**config.mk**
```make
export PLATFORM = asap7
export DESIGN_NAME = if_stage_pipe_flat
export DESIGN_NICKNAME = d
export VERILOG_FILES = /design/src/rtl/if_stage_pipe_if.sv /design/src/rtl/if_stage_pipe.sv /design/src/flat_wrapper.sv
export SDC_FILE = /design/constraint.sdc
export NUM_CORES = 1
export LEC_CHECK = 0
export ABC_CLOCK_PERIOD_IN_PS = 495
export BUFFER_PORTS_ARGS = -buffer_cell BUFx2_ASAP7_75t_R
export CORE_MARGIN = 0.5
export CORE_UTILIZATION = 54
export CORNER = BC
export DETAILED_ROUTE_END_ITERATION = 16
export PLACE_DENSITY_LB_ADDON = 0.1
export SKIP_LAST_GASP = 1
export SYNTH_ARGS = -nofsm -noshare
export SYNTH_HDL_FRONTEND = slang
export SYNTH_SLANG_ARGS = --single-unit
```
**constraint.sdc**
```tcl
# times in ps, capacitances in fF
create_clock -name clk -period 495 [get_ports clk]
set_input_delay 49.5 -clock clk [delete_from_list [all_inputs] [get_ports clk]]
set_output_delay 49.5 -clock clk [all_outputs]
set_load 10 [all_outputs]
```
**src/rtl/if_stage_pipe_if.sv**
```systemverilog
// Fetch-stage port bundle: hazard/ID controls in,
// IF/ID register and debug counters out.
interface if_stage_pipe_if #(
  parameter int DATA_WIDTH = 32,
  parameter int CNT_WIDTH  = 16
);
  logic                  PCWrite;
  logic                  IF_ID_RegWrite;
  logic                  Flush;
  logic                  Branch;
  logic                  Jump;
  logic [DATA_WIDTH-1:0] branch_target;
  logic [DATA_WIDTH-1:0] jump_target;
  logic [DATA_WIDTH-1:0] imem_rdata;
  logic [DATA_WIDTH-1:0] imem_addr;
  logic [DATA_WIDTH-1:0] Instruction_ID;
  logic [DATA_WIDTH-1:0] PC_ID;
  logic [DATA_WIDTH-1:0] PC_plus4_ID;
  logic                  Valid_ID;
  logic [CNT_WIDTH-1:0]  stall_cnt;
  logic [CNT_WIDTH-1:0]  flush_cnt;

  modport master (
    output PCWrite, IF_ID_RegWrite, Flush,
    output Branch, Jump,
    output branch_target, jump_target,
    output imem_rdata,
    input  imem_addr, Instruction_ID,
    input  PC_ID, PC_plus4_ID, Valid_ID,
    input  stall_cnt, flush_cnt
  );

  modport slave (
    input  PCWrite, IF_ID_RegWrite, Flush,
    input  Branch, Jump,
    input  branch_target, jump_target,
    input  imem_rdata,
    output imem_addr, Instruction_ID,
    output PC_ID, PC_plus4_ID, Valid_ID,
    output stall_cnt, flush_cnt
  );
endinterface

```
**src/rtl/if_stage_pipe.sv**
```systemverilog
// Instruction fetch stage: PC register, next-PC
// select, IF/ID register and saturating debug counters.
module if_stage_pipe #(
  parameter int DATA_WIDTH = 32,
  parameter logic [DATA_WIDTH-1:0] RESET_PC = 32'h0040_0000,
  parameter logic [DATA_WIDTH-1:0] NOP      = 32'h0000_0000,
  parameter int CNT_WIDTH  = 16
) (
  input logic clk,
  input logic reset,
  if_stage_pipe_if.slave bus
);

  logic [DATA_WIDTH-1:0] pc_q;
  logic [DATA_WIDTH-1:0] pc_d;
  logic [DATA_WIDTH-1:0] pc_plus4;
  logic [DATA_WIDTH-1:0] jmp_al;
  logic [DATA_WIDTH-1:0] br_al;
  logic [DATA_WIDTH-1:0] instr_q;
  logic [DATA_WIDTH-1:0] pc_id_q;
  logic [DATA_WIDTH-1:0] pc4_id_q;
  logic                  valid_q;
  logic [CNT_WIDTH-1:0]  stall_q;
  logic [CNT_WIDTH-1:0]  flush_q;
  logic                  flush_take;

  assign pc_plus4   = pc_q + DATA_WIDTH'(4);
  assign jmp_al     = {bus.jump_target[DATA_WIDTH-1:2], 2'b00};
  assign br_al      = {bus.branch_target[DATA_WIDTH-1:2], 2'b00};
  assign flush_take = bus.IF_ID_RegWrite & bus.Flush;

  // Next PC: hold on stall, else jump > branch > sequential
  always_comb begin
    pc_d = pc_q;
    if (bus.PCWrite) begin
      priority case (1'b1)
        bus.Jump:   pc_d = jmp_al;
        bus.Branch: pc_d = br_al;
        default:    pc_d = pc_plus4;
      endcase
    end
  end

  // PC register
  always_ff @(posedge clk or posedge reset) begin
    if (reset) pc_q <= RESET_PC;
    else       pc_q <= pc_d;
  end

  // IF/ID register: hold on stall, bubble on flush
  always_ff @(posedge clk or posedge reset) begin
    if (reset) begin
      instr_q  <= NOP;
      pc_id_q  <= '0;
      pc4_id_q <= '0;
      valid_q  <= 1'b0;
    end else if (bus.IF_ID_RegWrite) begin
      if (bus.Flush) begin
        instr_q  <= NOP;
        pc_id_q  <= '0;
        pc4_id_q <= '0;
        valid_q  <= 1'b0;
      end else begin
        instr_q  <= bus.imem_rdata;
        pc_id_q  <= pc_q;
        pc4_id_q <= pc_plus4;
        valid_q  <= 1'b1;
      end
    end
  end

  // Saturating stall / flush event counters
  always_ff @(posedge clk or posedge reset) begin
    if (reset) begin
      stall_q <= '0;
      flush_q <= '0;
    end else begin
      if (!bus.PCWrite && stall_q != '1)
        stall_q <= stall_q + 1'b1;
      if (flush_take && flush_q != '1)
        flush_q <= flush_q + 1'b1;
    end
  end

  assign bus.imem_addr      = pc_q;
  assign bus.Instruction_ID = instr_q;
  assign bus.PC_ID          = pc_id_q;
  assign bus.PC_plus4_ID    = pc4_id_q;
  assign bus.Valid_ID       = valid_q;
  assign bus.stall_cnt      = stall_q;
  assign bus.flush_cnt      = flush_q;

endmodule
```
**src/flat_wrapper.sv**
```systemverilog
// flat-port wrapper written by rule: the top's interface ports become plain ports
module if_stage_pipe_flat 
#(
  parameter int DATA_WIDTH = 32,
  parameter logic [DATA_WIDTH-1:0] RESET_PC = 32'h0040_0000,
  parameter logic [DATA_WIDTH-1:0] NOP      = 32'h0000_0000,
  parameter int CNT_WIDTH  = 16
)
  (clk, reset, bus_PCWrite, bus_IF_ID_RegWrite, bus_Flush, bus_Branch, bus_Jump, bus_branch_target, bus_jump_target, bus_imem_rdata, bus_imem_addr, bus_Instruction_ID, bus_PC_ID, bus_PC_plus4_ID, bus_Valid_ID, bus_stall_cnt, bus_flush_cnt);
  if_stage_pipe_if #(.DATA_WIDTH(DATA_WIDTH), .CNT_WIDTH(CNT_WIDTH)) bus_i ();
  input logic clk;
  input logic reset;
  input wire logic [$bits(bus_i.PCWrite)-1:0] bus_PCWrite;
  input wire logic [$bits(bus_i.IF_ID_RegWrite)-1:0] bus_IF_ID_RegWrite;
  input wire logic [$bits(bus_i.Flush)-1:0] bus_Flush;
  input wire logic [$bits(bus_i.Branch)-1:0] bus_Branch;
  input wire logic [$bits(bus_i.Jump)-1:0] bus_Jump;
  input wire logic [$bits(bus_i.branch_target)-1:0] bus_branch_target;
  input wire logic [$bits(bus_i.jump_target)-1:0] bus_jump_target;
  input wire logic [$bits(bus_i.imem_rdata)-1:0] bus_imem_rdata;
  output wire logic [$bits(bus_i.imem_addr)-1:0] bus_imem_addr;
  output wire logic [$bits(bus_i.Instruction_ID)-1:0] bus_Instruction_ID;
  output wire logic [$bits(bus_i.PC_ID)-1:0] bus_PC_ID;
  output wire logic [$bits(bus_i.PC_plus4_ID)-1:0] bus_PC_plus4_ID;
  output wire logic [$bits(bus_i.Valid_ID)-1:0] bus_Valid_ID;
  output wire logic [$bits(bus_i.stall_cnt)-1:0] bus_stall_cnt;
  output wire logic [$bits(bus_i.flush_cnt)-1:0] bus_flush_cnt;
  assign bus_i.PCWrite = bus_PCWrite;
  assign bus_i.IF_ID_RegWrite = bus_IF_ID_RegWrite;
  assign bus_i.Flush = bus_Flush;
  assign bus_i.Branch = bus_Branch;
  assign bus_i.Jump = bus_Jump;
  assign bus_i.branch_target = bus_branch_target;
  assign bus_i.jump_target = bus_jump_target;
  assign bus_i.imem_rdata = bus_imem_rdata;
  assign bus_imem_addr = bus_i.imem_addr;
  assign bus_Instruction_ID = bus_i.Instruction_ID;
  assign bus_PC_ID = bus_i.PC_ID;
  assign bus_PC_plus4_ID = bus_i.PC_plus4_ID;
  assign bus_Valid_ID = bus_i.Valid_ID;
  assign bus_stall_cnt = bus_i.stall_cnt;
  assign bus_flush_cnt = bus_i.flush_cnt;
  if_stage_pipe #(.DATA_WIDTH(DATA_WIDTH), .RESET_PC(RESET_PC), .NOP(NOP), .CNT_WIDTH(CNT_WIDTH)) u_core (.clk(clk), .reset(reset), .bus(bus_i));
endmodule
```
**asap7_excerpts/config.mk**
```make
# From asap7/config.mk (excerpt)
# The design's config.mk overrides what is set with ?=.
export DONT_USE_CELLS          = *x1p*_ASAP7* *xp*_ASAP7*
export DONT_USE_CELLS          += SDF* ICG*
export IO_PLACER_H             ?= M4
export IO_PLACER_V             ?= M5
export MIN_ROUTING_LAYER       ?= M2
export MIN_CLK_ROUTING_LAYER   ?= M4
export MAX_ROUTING_LAYER       ?= M7
```
**asap7_excerpts/tech.lef**
```lef
# From asap7/lef/asap7_tech_1x_201209.lef (excerpt)
LAYER M1
  TYPE ROUTING ;
  DIRECTION VERTICAL ;
  PITCH 0.036 ;
  WIDTH 0.018 ;
END M1
LAYER M2
  TYPE ROUTING ;
  DIRECTION HORIZONTAL ;
  WIDTH 0.018 ;
  PITCH 0.045 0.036 ;
END M2
LAYER M3
  TYPE ROUTING ;
  DIRECTION VERTICAL ;
  PITCH 0.036 ;
  WIDTH 0.018 ;
END M3
LAYER M4
  TYPE ROUTING ;
  DIRECTION HORIZONTAL ;
  PITCH 0.048 ;
  WIDTH 0.024 ;
END M4
LAYER M5
  TYPE ROUTING ;
  DIRECTION VERTICAL ;
  PITCH 0.048 ;
  WIDTH 0.024 ;
END M5
LAYER M6
  TYPE ROUTING ;
  DIRECTION HORIZONTAL ;
  PITCH 0.064 ;
  WIDTH 0.032 ;
END M6
LAYER M7
  TYPE ROUTING ;
  DIRECTION VERTICAL ;
  PITCH 0.064 ;
  WIDTH 0.032 ;
  TYPE ROUTING ;
  DIRECTION VERTICAL ;
END M7
# From asap7/lef/asap7sc7p5t_28_R_1x_220121a.lef (excerpt)
SITE asap7sc7p5t
  CLASS CORE ;
  SIZE 0.054 BY 0.270 ;
END asap7sc7p5t
```
**asap7_excerpts/setRC.tcl**
```tcl
# From asap7/setRC.tcl (excerpt)
# kohm/um and fF/um, for estimates until the routed wires are extracted.
set_layer_rc -layer M2 -resistance 4.62311E-02 -capacitance 1.84542E-01
set_layer_rc -layer M3 -resistance 3.63251E-02 -capacitance 1.53955E-01
set_layer_rc -layer M4 -resistance 2.03083E-02 -capacitance 1.89434E-01
set_layer_rc -layer M5 -resistance 1.93005E-02 -capacitance 1.71593E-01
set_layer_rc -layer M6 -resistance 1.18619E-02 -capacitance 1.76146E-01
set_layer_rc -layer M7 -resistance 1.25311E-02 -capacitance 1.47030E-01
set_wire_rc -signal -resistance 3.23151E-02 -capacitance 1.73323E-01
set_wire_rc -clock -resistance 5.13971E-02 -capacitance 1.44549E-01
```
**asap7_excerpts/cells.lib**
```liberty
/* Parts of the Liberty data used for synthesis and timing (excerpt, values as in the source). It
   holds, for a selection of cell families, the type with the most total area after synthesis (run
   1). Some cells of the worst setup path after layout (run 1) are included. Delay tables are given
   for some arcs of that path. Of an arc's conditions, only those that set its delay on the path are
   kept. Further tables are examples, with their first few index points only. All files have the
   units and conditions of the first. Other cells, attributes and tables are omitted. */
/* asap7/lib/NLDM/asap7sc7p5t_AO_RVT_FF_nldm_211120.lib.gz */
library (asap7sc7p5t_AO_RVT_FF_nldm_211120) {
  delay_model : table_lookup;
  capacitive_load_unit (1,ff);
  leakage_power_unit : "1pW";
  time_unit : "1ps";
  voltage_unit : "1V";
  input_threshold_pct_fall : 50;
  input_threshold_pct_rise : 50;
  nom_temperature : 0;
  nom_voltage : 0.77;
  output_threshold_pct_fall : 50;
  output_threshold_pct_rise : 50;
  slew_lower_threshold_pct_fall : 10;
  slew_lower_threshold_pct_rise : 10;
  slew_upper_threshold_pct_fall : 90;
  slew_upper_threshold_pct_rise : 90;
  operating_conditions (PVT_0P77V_0C) {
    process : 1;
    temperature : 0;
    voltage : 0.77;
  }
  cell (AO21x1_ASAP7_75t_R) {
    area : 0.08748;
    leakage_power () {
      value : 82.0151;
    }
    pin (Y) {
      direction : output;
      function : "(A1 * A2) + (B)";
    }
    pin (A1) {
      direction : input;
      capacitance : 0.620008;
      rise_capacitance : 0.620008;
      fall_capacitance : 0.611597;
    }
    pin (A2) {
      direction : input;
      capacitance : 0.634173;
      rise_capacitance : 0.634173;
      fall_capacitance : 0.634001;
    }
    pin (B) {
      direction : input;
      capacitance : 0.634463;
      rise_capacitance : 0.626818;
      fall_capacitance : 0.634463;
    }
  }
}
/* asap7/lib/NLDM/asap7sc7p5t_INVBUF_RVT_FF_nldm_220122.lib.gz */
library (asap7sc7p5t_INVBUF_RVT_FF_nldm_211120) {
  cell (INVx1_ASAP7_75t_R) {
    area : 0.04374;
    leakage_power () {
      value : 32.6162;
    }
    pin (Y) {
      direction : output;
      function : "!A";
    }
    pin (A) {
      direction : input;
      capacitance : 0.683716;
      rise_capacitance : 0.683678;
      fall_capacitance : 0.683716;
    }
  }
}
/* asap7/lib/NLDM/asap7sc7p5t_OA_RVT_FF_nldm_211120.lib.gz */
library (asap7sc7p5t_OA_RVT_FF_nldm_211120) {
  lu_table_template (delay_template_7x7_x1) {
    variable_1 : input_net_transition;
    variable_2 : total_output_net_capacitance;
  }
  cell (OAI22x1_ASAP7_75t_R) {
    area : 0.1458;
    pin (Y) {
      direction : output;
      function : "(!A1 * !A2) + (!B1 * !B2)";
      timing () {
        related_pin : "B2";
        timing_sense : negative_unate;
        timing_type : combinational;
        when : "(A1 * A2 * !B1)";
        cell_rise (delay_template_7x7_x1) {
          index_1 ("5, 10, 20, 40, 80, 160, 320");
          index_2 ("0.72, 1.44, 2.88, 5.76, 11.52, 23.04, 46.08");
          values ( \
            "9.09198, 10.9648, 14.7041, 22.0739, 36.6893, 65.9512, 124.413", \
            "10.5679, 12.4544, 16.2053, 23.5387, 38.2079, 67.4672, 125.883", \
            "13.3828, 15.5821, 19.3316, 26.7083, 41.3248, 70.5463, 128.942", \
            "17.3415, 20.1724, 25.0231, 33.3011, 47.9456, 77.0827, 135.47", \
            "22.9817, 26.5507, 32.705, 43.5239, 60.7342, 89.7063, 147.82", \
            "31.2445, 35.6976, 43.6469, 57.5234, 79.8797, 115.484, 173.973", \
            "44.0227, 49.9392, 59.8171, 77.4801, 106.697, 152.831, 225.457" \
          );
        }
      }
    }
    pin (A1) {
      direction : input;
      capacitance : 1.19764;
      rise_capacitance : 1.18129;
      fall_capacitance : 1.19764;
    }
    pin (A2) {
      direction : input;
      capacitance : 1.33519;
      rise_capacitance : 1.33519;
      fall_capacitance : 1.33423;
    }
    pin (B1) {
      direction : input;
      capacitance : 1.10439;
      rise_capacitance : 1.10301;
      fall_capacitance : 1.10439;
    }
    pin (B2) {
      direction : input;
      capacitance : 1.24926;
      rise_capacitance : 1.24926;
      fall_capacitance : 1.23281;
    }
  }
}
/* asap7/lib/NLDM/asap7sc7p5t_SIMPLE_RVT_FF_nldm_211120.lib.gz */
library (asap7sc7p5t_SIMPLE_RVT_FF_nldm_250407) {
  lu_table_template (delay_template_7x7) {
    variable_1 : input_net_transition;
    variable_2 : total_output_net_capacitance;
  }
  cell (OR3x1_ASAP7_75t_R) {
    area : 0.08748;
    pin (Y) {
      direction : output;
      function : "(A) + (B) + (C)";
      timing () {
        related_pin : "B";
        timing_sense : positive_unate;
        timing_type : combinational;
        cell_fall (delay_template_7x7) {
          index_1 ("5, 10, 20, 40, 80, 160, 320");
          index_2 ("0.72, 1.44, 2.88, 5.76, 11.52, 23.04, 46.08");
          values ( \
            "19.2169, 21.7814, 26.0397, 33.4254, 47.1044, 73.8192, 127.044", \
            "20.2748, 22.8326, 27.0857, 34.4821, 48.1633, 74.8882, 128.115", \
            "22.4748, 25.0305, 29.2927, 36.6892, 50.3726, 77.0935, 130.352", \
            "25.9875, 28.6273, 33.0291, 40.5594, 54.3197, 81.0686, 134.302", \
            "31.447, 34.216, 38.7115, 46.3394, 60.2711, 87.1582, 140.417", \
            "40.3625, 43.3191, 47.9924, 55.8124, 69.782, 96.7108, 150.181", \
            "54.7927, 58.0733, 63.2417, 71.4313, 85.6963, 112.686, 165.906" \
          );
        }
      }
    }
    pin (A) {
      direction : input;
      capacitance : 0.653695;
      rise_capacitance : 0.653695;
      fall_capacitance : 0.652467;
    }
    pin (B) {
      direction : input;
      capacitance : 0.613187;
      rise_capacitance : 0.60146;
      fall_capacitance : 0.613187;
    }
    pin (C) {
      direction : input;
      capacitance : 0.646268;
      rise_capacitance : 0.633163;
      fall_capacitance : 0.646268;
    }
  }
  cell (XNOR2x2_ASAP7_75t_R) {
    area : 0.16038;
    cell_leakage_power : 154.365;
    leakage_power () {
      value : 154.365;
    }
    pin (Y) {
      direction : output;
      function : "(A * B) + (!A * !B)";
      timing () {
        related_pin : "B";
        timing_sense : positive_unate;
        timing_type : combinational;
        when : "A";
        cell_fall (delay_template_7x7) {
          index_1 ("5, 10, 20, 40, 80, 160, 320");
          index_2 ("1.44, 2.88, 5.76, 11.52, 23.04, 46.08, 92.16");
          values ( \
            "18.5556, 21.1323, 25.3791, 32.741, 46.4499, 73.3183, 126.796", \
            "19.6256, 22.1997, 26.4508, 33.8155, 47.5385, 74.4036, 127.917", \
            "21.7624, 24.3224, 28.5867, 35.9604, 49.671, 76.5394, 130.043", \
            "25.3359, 27.9874, 32.3153, 39.7537, 53.5082, 80.3912, 133.878", \
            "30.6542, 33.412, 37.9114, 45.5117, 59.3799, 86.2842, 139.796", \
            "38.554, 41.5482, 46.2848, 54.0755, 68.0214, 95.04, 148.613", \
            "50.3182, 53.627, 58.7544, 66.9824, 81.3142, 108.373, 161.947" \
          );
        }
      }
    }
    pin (A) {
      direction : input;
      capacitance : 1.08224;
      rise_capacitance : 1.07583;
      fall_capacitance : 1.08224;
    }
    pin (B) {
      direction : input;
      capacitance : 1.01434;
      rise_capacitance : 1.01434;
      fall_capacitance : 0.918217;
    }
  }
}
/* asap7/lib/NLDM/asap7sc7p5t_SEQ_RVT_FF_nldm_220123.lib */
library (asap7sc7p5t_SEQ_RVT_FF_nldm_220123) {
  power_lut_template (passive_power_template_7x1) {
    variable_1 : input_transition_time;
  }
  cell (DFFASRHQNx1_ASAP7_75t_R) {
    area : 0.37908;
    leakage_power () {
      value : 190.671;
    }
    pin (QN) {
      direction : output;
      function : "IQN";
    }
    pin (CLK) {
      direction : input;
      capacitance : 0.503152;
      rise_capacitance : 0.503152;
      fall_capacitance : 0.502958;
      internal_power () {
        when : "(!D * !RESETN * !SETN * !QN)";
        rise_power (passive_power_template_7x1) {
          index_1 ("5, 10, 20");
          values ( \
            "0.3345, 0.32966, 0.324972" \
          );
        }
      }
    }
    pin (D) {
      direction : input;
      capacitance : 0.623429;
      rise_capacitance : 0.623429;
      fall_capacitance : 0.620511;
    }
    pin (RESETN) {
      direction : input;
      capacitance : 0.802909;
      rise_capacitance : 0.802909;
      fall_capacitance : 0.800303;
    }
    pin (SETN) {
      direction : input;
      capacitance : 1.16446;
      rise_capacitance : 1.16211;
      fall_capacitance : 1.16446;
    }
    ff (IQN,IQNN) {
      clear : "!SETN";
      clocked_on : "CLK";
      next_state : "!D";
      preset : "!RESETN";
    }
  }
}
```
After elaboration in Yosys (flattened, before gate mapping)
Cells that the tools add are included.
- flip-flop bits (word level): 161
- bits of input ports: 103
- output and inout bits: 161
- logic and storage cells: 22
- add/sub/neg operators: 3
- eq/ne operators: 2
- muxes and demuxes: 6
- bitwise logic cells: 1
- reductions and logical operators: 3
- operator list (cell ; number):
    32-bit 2-to-1 mux ; 5
    16-bit by 1-bit adder with 16-bit output (second input constant) ; 2
    32-bit by 3-bit adder with 32-bit output (second input constant) ; 1
    16-bit inequality test (second input constant) ; 2
    1-bit logical AND ; 2
    1-bit AND ; 1
    1-bit zero test ; 1
    1-bit 2-to-1 mux ; 1

Longest topological paths before layout
Gate-level depths: netlist (run 1).
- depth in word-level cells: 3
- gate-level depth with buffers: 7
- mapped depth without buffers: 5

Worst setup path before layout (run 1)
Ideal clock, no wire load.
- path type: reg-to-reg
- start: register u_core.stall_q[1], in the netlist u_core.bus.stall_cnt[1]
- end: register u_core.stall_q[14], in the netlist u_core.bus.stall_cnt[14]
- arrival time: 216.7 ps
- required time: 479.0 ps
- slack: 262.3 ps
- stages on the path, launching flop included: 6
- path buffers: 0
- clock period less this slack: 232.7 ps
- path through: DFFASRHQNx1 > OR5x1 > OR4x2 > OR4x2 > OR5x1 > XNOR2x1
- word-level cells in the longest chain between the ends: 2
- elaborated cells on any way between the ends: 3
- those cells by class: add/sub: 1; eq/ne: 1; reduce/logical: 1
- ends and longest elaborated chain (element ; line ; source):
    start: declaration ; if_stage_pipe.sv:23 ; logic [CNT_WIDTH-1:0] stall_q;
    start signal: assignment ; if_stage_pipe.sv:79 ; stall_q <= stall_q + 1'b1;
    branches (longest 2 deep; another with 16-bit by 1-bit adder with 16-bit output) ; - ;
Several ways; the timed one is not identified.
A chain may end at the register's enable or synchronous reset.

Final worst setup path (run 1)
- start: register u_core.pc_q[2], in the netlist u_core.bus.imem_addr[2]
- end: register u_core.pc4_id_q[16], in the netlist u_core.bus.PC_plus4_ID[16]
- word-level cells in the longest chain between the ends: 2
- ends and longest elaborated chain (element ; line ; source):
    start: declaration ; if_stage_pipe.sv:14 ; logic [DATA_WIDTH-1:0] pc_q;
    start signal: assignment ; if_stage_pipe.sv:47 ; else pc_q <= pc_d;
    32-bit by 3-bit adder with 32-bit output ; if_stage_pipe.sv:27 ; assign pc_plus4 = pc_q + DATA_WIDTH'(4);
    32-bit 2-to-1 mux ; if_stage_pipe.sv:58 ; if (bus.Flush) begin
    end signal: assignment ; if_stage_pipe.sv:66 ; pc4_id_q <= pc_plus4;
    end: declaration ; if_stage_pipe.sv:21 ; logic [DATA_WIDTH-1:0] pc4_id_q;
Every way passes these cells.

Use of the excerpt's cells after synthesis (run 1)
- cells by type (cell ; number ; area (um2)):
    DFFASRHQNx1 ; 156 ; 59.136
    INVx1 ; 165 ; 7.217
    AO21x1 ; 67 ; 5.861
    XNOR2x2 ; 32 ; 5.132
    OR3x1 ; 40 ; 3.499
    OAI22x1 ; 13 ; 1.895
    types not in the excerpt (28) ; 351 ; 35.954
    all cells ; 824 ; 118.696

Worst setup path after layout (run 1), arc by arc
With extracted wires. A load is pins plus wire; the timer also models wire resistance, so a delay can differ from the table's value at that load.
- path type: reg-to-reg
- launch clock arrival: 62.5 ps
- arc by arc (cell ; timing arc ; edges ; input wire delay (ps) ; input transition (ps) ; fanout ; load (fF) ; arc delay (ps) ; output arrival (ps)):
    DFFASRHQNx1 ; CLK to QN ; rise to fall ; 0.0 ; 12.7 ; 8 ; 7.55 ; 63.1 ; 125.5
    OR5x1 ; A to Y ; fall to fall ; 1.0 ; 51.3 ; 12 ; 10.88 ; 64.0 ; 190.5
    OR3x1 ; B to Y ; fall to fall ; 2.8 ; 66.6 ; 9 ; 8.42 ; 50.3 ; 243.7
    OR3x1 ; C to Y ; fall to fall ; 0.4 ; 48.9 ; 4 ; 4.08 ; 35.8 ; 279.9
    XNOR2x2 ; B to Y ; fall to fall ; 0.4 ; 26.6 ; 2 ; 2.72 ; 25.2 ; 305.5
    OAI22x1 ; B2 to Y ; fall to rise ; 0.2 ; 12.6 ; 1 ; 0.72 ; 11.3 ; 317.0
- arrival time: 317.0 ps
- required time: 539.3 ps
- slack: 222.3 ps

==> impl_metrics.toml, run 1 <==
[timing]
hold_viol_final = 0
maxSlewViolCount = 0
worst_pin_slew_ps = 218
rsz0062_at_grt = "false"
slew_headroom = 0.320
tns_ps = 0
period_share = 0.551
period_needed_ps = 273
finalClockSkew_ps = 7.90
fmax_mhz = 3670
setup_violations = 0
setup_ws_ps = 222

[critical_path]
start_kind = "register"
cp-endpoint = "u_core.bus.PC_plus4_ID[16]$_DFFE_PP0P_"
slowest_stage = "OR5x1"
worstSetupPathType = "register to register"
cpLargestDelayFamily = "simple AND/OR/NAND/NOR gates"
crit_chain = "OR5x1 > OR3x1 > OR3x1 > XNOR2x2 > OAI22x1"
crit_required_ps = 539
r2r_start = "u_core.bus.imem_addr[2]$_DFFE_PP0P_"
cpPeakStageDelay_ps = 64
rr_worst_depth = 5
cp.depth = 5
r2r_end = "u_core.bus.PC_plus4_ID[16]$_DFFE_PP0P_"
crit_top_cell = "OR3x1"
cp_data_arrival_time_ps = 317
cp.buffers_inverters = 0
crit_fanout = 12
startpoint = "u_core.bus.imem_addr[2]$_DFFE_PP0P_"
ff2ff_setup_slack_ps = 222
crit_path_end_kind = "register"

[power]
irDropWorstVdd_uv = 3710
power_density_nw_per_um2 = 10500
p_leak_nw = 69.2

[global_routing]
first_global_vias = 8448
grt_overflow = 0
grt_start_max_net_pins = 82
grt_pass1_wl_um = 4230
track_usage = 0.133

[finish]
final_util = 0.709
layout.nets = 1343
antennaDiodeCount = 0
drive_gt1_frac = 0.346
fill_cells = 1225
syn2layout_area_growth_pct = 28.4

[placed_design]
gp_congestion = 0.572
io_buffer_count = 257
post-place-ws_ps = 201
hpwl_um = 1940

[yosys]
yosysMostFrequentCell = "INVx1"
syn-cell-area_um2 = 119
syn_inst = 824
synth_warnings = 1
synth_common_cells = "165 x INVx1, 156 x DFFASRHQNx1, 67 x AO21x1, 55 x AND3x1, 53 x BUFx2"
yosysTopAreaCell = "DFFASRHQNx1"
synth-seq-cells = 156
yosys_most_used_dff = "DFFASRHQNx1"
yosysUniqueCellTypes = 34
synth.top_cell.area_share = 0.498
async_reset_ff_frac = 1.00
syn_area_per_cell_um2 = 0.144
synth_area_leaders = "DFFASRHQNx1 50%, INVx1 6.1%, AO21x1 4.9%"
seq_area_frac_synth = 0.498

[clock_tree]
clkLatencyLatePin_ps = 66
cts.sinks = 156
htree_levels = 4
clockBufferDepth = 2
cts_tree = "built"
numCtsBuffers = 17
clkTransAtPathRegs_ps = 13
root_buffer = "BUFx4"

[min_path]
hold_path.class = "input port to register"
min_from = "bus_jump_target[9]"

[detailed_routing]
first_pass_iters = 4
drc = 0
drt_iter0_drc = 194
num_vias = 9415
via_per_inst = 6.92
finalWirelength_um = 2770
routedWlPerCell_um = 2.04
drtAntennaViolNets = 0

[die]
io_pins = 264
dieArea_um2 = 250
dieHeight_um = 15.8
core_region_area_um2 = 215
fp.dieW_um = 15.8
initial_core_util = 0.552
row_count = 54

[outcome]
status = "complete, no violations"

[job]
cap_violations = 0
-- power breakdown --
part	total, W	internal (W)	switching, W
Clock	0.000454	0.000245	0.000209
Sequential	0.000529	0.000462	0.0000666
Combinational	0.000621	0.000206	0.000415
-- state kept, by name (all words and copies together), names as in the netlist --
register	flops
u_core.bus.Instruction_ID	32
u_core.bus.PC_plus4_ID	31
u_core.bus.flush_cnt	16
u_core.bus.imem_addr	30
u_core.bus.PC_ID	30
u_core.bus.Valid_ID	1
u_core.bus.stall_cnt	16
-- how the worst min path moves through the flow --
stage                                                         to  depth (start not counted)
after floorplan            u_core.bus.PC_plus4_ID[1]$_DFFE_PP0P_                          1
after global placement    u_core.bus.PC_plus4_ID[14]$_DFFE_PP0P_                          1
after detailed placement   u_core.bus.PC_plus4_ID[1]$_DFFE_PP0P_                          1
after CTS                    u_core.bus.imem_addr[9]$_DFFE_PP0P_                          2
after global routing        u_core.bus.imem_addr[12]$_DFFE_PP0P_                          2
final                        u_core.bus.imem_addr[9]$_DFFE_PP0P_                          2
-- cell type report --
class                   instances  area [µm²]  share of cell area
clock buffers                  20        4.01              0.0263
clock inverters                12        2.03              0.0133
inverters                     165        7.26              0.0477
multi-input cells             447        48.3               0.317
flip-flops and latches        156        59.1               0.388
well taps                     108        3.15              0.0207
tie cells                     158        6.91              0.0454
repair buffers                295        21.6               0.142
-- per-layer routing --
layer	vias up	routed length [µm]	track usage	share of wire
M1	3436	-	-	-
M2	5090	965	0.324	0.35
M3	744	1300	0.250	0.47
M4	145	396	0.0523	0.14
M5	0	113	0.0363	0.041
M6	0	0	0	0
M7	-	0	0	0
-- stage by stage --
step / area, µm² / cells / hold WS [ps] / power [W]
after detailed placement: 144 / 1296 / 37.2 / 0.00115
final: 152 / 1361 / 2.51 / 0.00160
after CTS: 152 / 1359 / 0.179 / 0.00161
after global placement: 144 / 1296 / 37.3 / 0.00115
after global routing: 152 / 1361 / 0.236 / 0.00164
after floorplan: 126 / 980 / 35.8 / 0.00103
-- placed cells by master, fill, tap and decap left out, types with 13 or more instances in the layout --
master and count:
OR2x2 17, NOR2x1 22, OR4x1 16, AO32x1 18
AO21x1 67, XNOR2x2 32, BUFx2 290, BUFx10 16
OAI22x1 13, AND3x1 55, OR3x1 40, INVx1 163
NAND2x1 22, OAI21x1 27, TIEHIx1 156, DFFASRHQNx1 156
AO22x1 34, OA21x2 21
-- cells by family after synthesis --
family,count (synthesis),synth area share
other,2,0.000737
and+or+nand+nor,200,0.154
AOI/OAI and AO/OA,213,0.206
buffers and inverters,219,0.0941
DFF,156,0.498
xor gates and xnor gates,34,0.0461
-- timing repair --
item | 4_1_cts | 5_1_grt
gates resized for setup | 0 | 0
hold endpoints to repair | 31 | 2
setup buffers | 0 | 0
hold buffers | 31 | 2
Note: power is estimated with default switching activity, not from simulation.
==> run 2, diff against run 1 <==
--- a/config.mk
+++ b/config.mk
@@ -5,10 +5,11 @@
 export SDC_FILE = /design/constraint.sdc
 export NUM_CORES = 1
 export LEC_CHECK = 0
-export ABC_CLOCK_PERIOD_IN_PS = 495
+export ABC_AREA = 1
+export ABC_CLOCK_PERIOD_IN_PS = 240
 export BUFFER_PORTS_ARGS = -buffer_cell BUFx2_ASAP7_75t_R
 export CORE_MARGIN = 0.5
-export CORE_UTILIZATION = 54
+export CORE_UTILIZATION = 49
 export CORNER = BC
 export DETAILED_ROUTE_END_ITERATION = 16
 export PLACE_DENSITY_LB_ADDON = 0.1
==> constraint.sdc (replaced) <==
# times in ps, capacitances in fF
create_clock -name clk -period 240 [get_ports clk]
set_input_delay 24 -clock clk [delete_from_list [all_inputs] [get_ports clk]]
set_output_delay 24 -clock clk [all_outputs]
set_load 10 [all_outputs]
==> run 2 against run 1 <==
Compared with the run above:
- cell count is 21% higher
- utilization is 1.5 points lower
- sequential share of layout area is 5.6 points lower
- clock-buffer cell count is 3 lower
==> impl_metrics.toml, run 2 <==
[outcome]
status = "complete, no violations"

[finish]
final_util = 0.694
layout.nets = 1617
drive_gt1_frac = 0.441
syn2layout_area_growth_pct = 39.6
layout_common_cells = "484 x BUFx2, 164 x INVx1, 156 x DFFASRHQNx1, 156 x TIEHIx1, 96 x NOR2x1"
largest_reg_flops = 32
final_common_cell = "BUFx2"
antennaDiodeCount = 0
fill_cells = 1466

[global_routing]
grt_pass1_wl_um = 4910
track_usage = 0.128
grt_overflow = 0
first_global_vias = 10200
grt_start_max_net_pins = 94

[critical_path]
cp_data_arrival_time_ps = 274
crit_required_ps = 289
r2r_end = "u_core.bus.imem_addr[28]$_DFFE_PP0P_"
worstSetupPathType = "register to register"
crit_fanout = 6
start_kind = "register"
crit_top_cell = "NOR2x2"
cpPeakStageDelay_ps = 54
slowest_stage = "DFFASRHQNx1"
rr_worst_depth = 9
crit_path_end_kind = "register"
r2r_start = "u_core.bus.imem_addr[3]$_DFFE_PP0P_"
crit_chain = "NOR2x2 > NAND2x2 > NOR2x2 > NAND2x1 > NOR2x1 > XOR2x2 > OAI21x1 > AOI21x1 > BUFx2"
ff2ff_setup_slack_ps = 14

[clock_tree]
clkTransAtPathRegs_ps = 14
numCtsBuffers = 17
root_buffer = "BUFx4"
clockBufferDepth = 2
cts_tree = "built"
clkLatencyLatePin_ps = 64
htree_levels = 4
cts.sinks = 156

[yosys]
yosysTopAreaCell = "DFFASRHQNx1"
synth_area_leaders = "DFFASRHQNx1 46%, AO22x1 9.5%, NOR2x1 6.7%"
yosysMostFrequentCell = "INVx1"
synth_warnings = 1
synth_common_cells = "166 x INVx1, 156 x DFFASRHQNx1, 97 x NOR2x1, 92 x AO22x1, 55 x AOI21x1"
yosys_most_used_dff = "DFFASRHQNx1"
syn_inst = 882
yosysUniqueCellTypes = 39
async_reset_ff_frac = 1.00
syn_area_per_cell_um2 = 0.145
synth.top_cell.area_share = 0.464
synth-seq-cells = 156
seq_area_frac_synth = 0.464
syn-cell-area_um2 = 128

[die]
core_region_area_um2 = 256
row_count = 59
initial_core_util = 0.498
dieHeight_um = 17.1
fp.dieW_um = 17.1
dieArea_um2 = 294
io_pins = 264

[placed_design]
io_buffer_count = 257
hpwl_um = 2120
gp_congestion = 0.573

[timing]
setup_violations = 0
worst_pin_slew_ps = 229
slew_headroom = 0.286
finalClockSkew_ps = 4.96
period_share = 0.940
hold_viol_final = 0
fmax_mhz = 4430
rsz0062_at_grt = "false"
period_needed_ps = 226
maxSlewViolCount = 0
tns_ps = 0

[detailed_routing]
drt_iter0_drc = 110
drtAntennaViolNets = 0
finalWirelength_um = 3080
drc = 0
num_vias = 10600
via_per_inst = 6.45
routedWlPerCell_um = 1.87
first_pass_iters = 3

[power]
p_seq_frac = 0.307
switching_share = 0.457
power_density_nw_per_um2 = 20500
clkPwrFrac = 0.248
p_leak_nw = 82.5
internal-power_w = 0.00199
irDropWorstVdd_uv = 8300
comb_power_share = 0.445
finalPower_w = 0.00365
power.net_switching_w = 0.00167

[job]
cap_violations = 0

[min_path]
holdPathStages = 4
hold_path.class = "input port to register"
hold_end = "u_core.bus.imem_addr[8]$_DFFE_PP0P_"
min_from = "bus_jump_target[8]"
run 2: power by group through the flow:
stage / Clock, W / Combinational, W / Sequential, W
after floorplan: 0 / 0.00124 / 0.00113
final: 0.000908 / 0.00163 / 0.00112
after global placement: 0 / 0.00152 / 0.00114
after CTS: 0.000915 / 0.00162 / 0.00112
after global routing: 0.000942 / 0.00168 / 0.00113
after detailed placement: 0 / 0.00152 / 0.00114
run 2: worst max path at each step:
stage                                           end                                 from  slack [ps]
3_5_place_dp   u_core.bus.stall_cnt[10]$_DFFE_PP0P_  u_core.bus.stall_cnt[0]$_DFFE_PP0P_          28
2_1_floorplan  u_core.bus.imem_addr[22]$_DFFE_PP1P_                                reset          11
4_1_cts        u_core.bus.imem_addr[28]$_DFFE_PP0P_  u_core.bus.imem_addr[3]$_DFFE_PP0P_          15
3_3_place_gp   u_core.bus.stall_cnt[10]$_DFFE_PP0P_  u_core.bus.stall_cnt[0]$_DFFE_PP0P_          29
5_1_grt        u_core.bus.imem_addr[28]$_DFFE_PP0P_  u_core.bus.imem_addr[3]$_DFFE_PP0P_           5
6_report       u_core.bus.imem_addr[28]$_DFFE_PP0P_  u_core.bus.imem_addr[3]$_DFFE_PP0P_          14
run 2: logic make-up (layout without fill, tap and decap cells):
kind of cell | Yosys count | count (layout) | share of synthesized area
and+or+nand+nor | 202 | 202 | 0.152
buffers and inverters | 225 | 714 | 0.0918
DFF | 156 | 156 | 0.464
AOI/OAI and AO/OA | 259 | 259 | 0.244
xor gates and xnor gates | 38 | 38 | 0.0479
other | 2 | 158 | 0.000686
run 2: cell type report:
type / count / area (µm²) / area share
Clock buffer: 17 / 3.37 / 0.0189
Timing Repair Buffer: 505 / 37.5 / 0.211
Inverter: 177 / 8.00 / 0.0450
Sequential cell: 156 / 59.1 / 0.332
Clock inverter: 15 / 2.99 / 0.0168
Tie cell: 158 / 6.91 / 0.0388
Multi-Input combinational cell: 499 / 56.7 / 0.318
Tap cell: 118 / 3.44 / 0.0193
run 2: timing repair:
| item | CTS | global route |
|---|---|---|
| endpoints found under the hold margin | 93 | 4 |
| setup buffers | 0 | 0 |
| gates resized for setup | 0 | 0 |
| hold buffers | 222 | 5 |
run 2: worst max-delay path: cells and delay by family, from the launching register on:
family / cells / cell delay, ps
buf+inv: 1 / 14
simple gates: 5 / 92
flops: 1 / 54
xor+xnor: 1 / 29
compound gates: 2 / 18
run 2: stage by stage:
step / cell area [µm²] / hold slack (ps) / cells / worst slack [ps]
floorplan: 134 / 19.7 / 1038 / 10.7
global placement: 155 / 37.4 / 1386 / 28.9
detailed placement: 155 / 37.6 / 1386 / 27.7
CTS: 178 / 0.0910 / 1640 / 15.3
global route: 178 / 0.263 / 1645 / 4.86
finish: 178 / 2.27 / 1645 / 14.4
run 2: layer usage:
layer / vias to the layer above / share of wire / wire, µm / global-route usage
M4: 187 / 0.095 / 291 / 0.0383
M3: 703 / 0.51 / 1570 / 0.268
M7: - / 0 / 0 / 0
M5: 6 / 0.041 / 127 / 0.0364
M1: 3935 / - / - / -
M2: 5766 / 0.35 / 1090 / 0.282
M6: 6 / 0 / 0 / 0
==> run 3, diff against run 2 <==
==> constraint.sdc (replaced) <==
# times in ps, capacitances in fF
create_clock -name clk -period 240 [get_ports clk]
set_input_delay 12 -clock clk [delete_from_list [all_inputs] [get_ports clk]]
set_output_delay 12 -clock clk [all_outputs]
set_load 10 [all_outputs]
==> run 3 against run 2 <==
Compared with the run above:
- fmax decreased by 0.28%
- non-clock buffer count up 78
- die area unchanged
- via count is 2.5% higher
- sequential power hardly changed
- cell count grew 4.7%
- clock-buffer cell count grew 3
- clock skew about the same
- sequential cell count unchanged
- routed wire length rose by 1.8%
- sequential share of layout area fell by 0.89 points
- largest power group unchanged
- critical path depth is the same
==> impl_metrics.toml, run 3 (synthesis gave the netlist of run 2 again) <==
[detailed_routing]
drtAntennaViolNets = 0
routedWlPerCell_um = 1.82
num_vias = 10900
finalWirelength_um = 3130
drt_iter0_drc = 100
first_pass_iters = 4
via_per_inst = 6.31
drc = 0

[global_routing]
grt_overflow = 0
m4_usage = 0.0387
first_global_vias = 10400
grt_start_max_net_pins = 94
track_usage = 0.130
use_m2 = 0.284
top_usage_layer = "M2"
grtUsagem3 = 0.280
grt_pass1_wl_um = 5010

[power]
p_seq_frac = 0.301
power.net_switching_w = 0.00165
internal-power_w = 0.00207
power_density_nw_per_um2 = 20300
irDropWorstVdd_uv = 8670
p_leak_nw = 86.2
comb_power_share = 0.445
switching_share = 0.443
clkPwrFrac = 0.254
finalPower_w = 0.00372

[die]
row_count = 59
dieHeight_um = 17.1
dieArea_um2 = 294
core_region_area_um2 = 256
fp.dieW_um = 17.1
initial_core_util = 0.498
io_pins = 264

[clock_tree]
numCtsBuffers = 17
clkTransAtPathRegs_ps = 13
clockBufferDepth = 2
ctsResizeCount = 0
cts.sinks = 156
root_buffer = "BUFx4"
cts.hold.buffers_added = 284
cts_setup_buffers = 0
htree_levels = 4
cts_tree = "built"
clkLatencyLatePin_ps = 64

[timing]
finalClockSkew_ps = 4.99
period_share = 0.943
slew_headroom = 0.526
period_needed_ps = 226
tns_ps = 0
fmax_mhz = 4420
rsz0062_at_grt = "false"
hold_viol_final = 0
worst_pin_slew_ps = 152
maxSlewViolCount = 0
setup_violations = 0

[job]
cap_violations = 0

[critical_path]
rr_worst_depth = 9
crit_path_end_kind = "register"
start_kind = "register"
crit_fanout = 6
crit_required_ps = 288
cp_data_arrival_time_ps = 274
worstSetupPathType = "register to register"

[placed_design]
hpwl_um = 2110
io_buffer_count = 257
gp_congestion = 0.575

[min_path]
holdPathStages = 5
hold_path.class = "input port to register"

[finish]
antennaDiodeCount = 0
syn2layout_area_growth_pct = 43.4
fill_cells = 1448
layout_common_cells = "562 x BUFx2, 164 x INVx1, 156 x DFFASRHQNx1, 156 x TIEHIx1, 96 x NOR2x1"
final_util = 0.713
layout.nets = 1695
drive_gt1_frac = 0.469
final_common_cell = "BUFx2"
largest_reg_flops = 32

[outcome]
status = "complete, no violations"
run 3: cell types whose count changed in the layout (fill, tap and decap cells not counted), moves of 2 or more:
cell          previous run  this run
BUFx2                  484       562
INVx5                    1         7
BUFx12                   0         2
CKINVDCx5p33             3         1
CKINVDCx6p67             3         1
INVx3                    7         5
INVx4                    4         2
run 3: metal layers:
metal / part of all wire / routed length, µm
M5: 0.038 / 119
M3: 0.52 / 1620
M6: 0 / 0
M4: 0.10 / 314
M2: 0.34 / 1080
M7: 0 / 0
run 3: path summary, 6_finish.rpt:
kind	startpoint	slack [ps]	to
worst min register to register	u_core.bus.stall_cnt[15]$_DFFE_PP0P_	41	u_core.bus.stall_cnt[15]$_DFFE_PP0P_
worst max-delay path	u_core.bus.imem_addr[9]$_DFFE_PP0P_	14	u_core.bus.imem_addr[28]$_DFFE_PP0P_
worst min-delay path	bus_branch_target[6]	3	u_core.bus.imem_addr[6]$_DFFE_PP0P_
worst max register to register	u_core.bus.imem_addr[9]$_DFFE_PP0P_	14	u_core.bus.imem_addr[28]$_DFFE_PP0P_
max in group asynchronous	reset	144	u_core.bus.imem_addr[20]$_DFFE_PP0P_
min in group asynchronous	reset	15	u_core.bus.Instruction_ID[26]$_DFFE_PP0P_
run 3: cell type report:
class	instances	area, µm²	share of cell area
clock buffers	20	4.01	0.0219
clock inverters	12	1.62	0.00885
inverters	177	8.00	0.0438
multi-input cells	499	56.7	0.310
flip-flops and latches	156	59.1	0.323
well taps	118	3.44	0.0188
tie cells	158	6.91	0.0378
repair buffers	583	43.1	0.236
run 3: power by group through the flow:
stage / Clock, W / Sequential, W / Combinational [W]
after floorplan: 0 / 0.00113 / 0.00124
after global placement: 0 / 0.00114 / 0.00152
after detailed placement: 0 / 0.00114 / 0.00152
after CTS: 0.000952 / 0.00112 / 0.00165
after global routing: 0.000977 / 0.00113 / 0.00171
final: 0.000944 / 0.00112 / 0.00165
run 3: per-stage QoR:
| step | cells | hold WS [ps] | instance area [µm²] | setup WS [ps] |
|---|---|---|---|---|
| 3_3_place_gp | 1386 | 25.3 | 155 | 28.8 |
| 6_report | 1723 | 2.79 | 183 | 13.8 |
| 3_5_place_dp | 1386 | 25.5 | 155 | 27.4 |
| 5_1_grt | 1723 | 0.601 | 183 | 5.39 |
| 4_1_cts | 1702 | -5.52 | 181 | 15.0 |
| 2_1_floorplan | 1038 | 7.75 | 134 | 22.7 |
run 3: worst max-delay path: stages, from the launching register on:
cell and delay [ps]:
DFFASRHQNx1 54, NOR2x1 21, NAND2x1 17, NOR2x2 17, NAND2x1 20, NOR2x1 18
XOR2x2 29, OAI21x1 8, AOI21x1 10, BUFx2 14
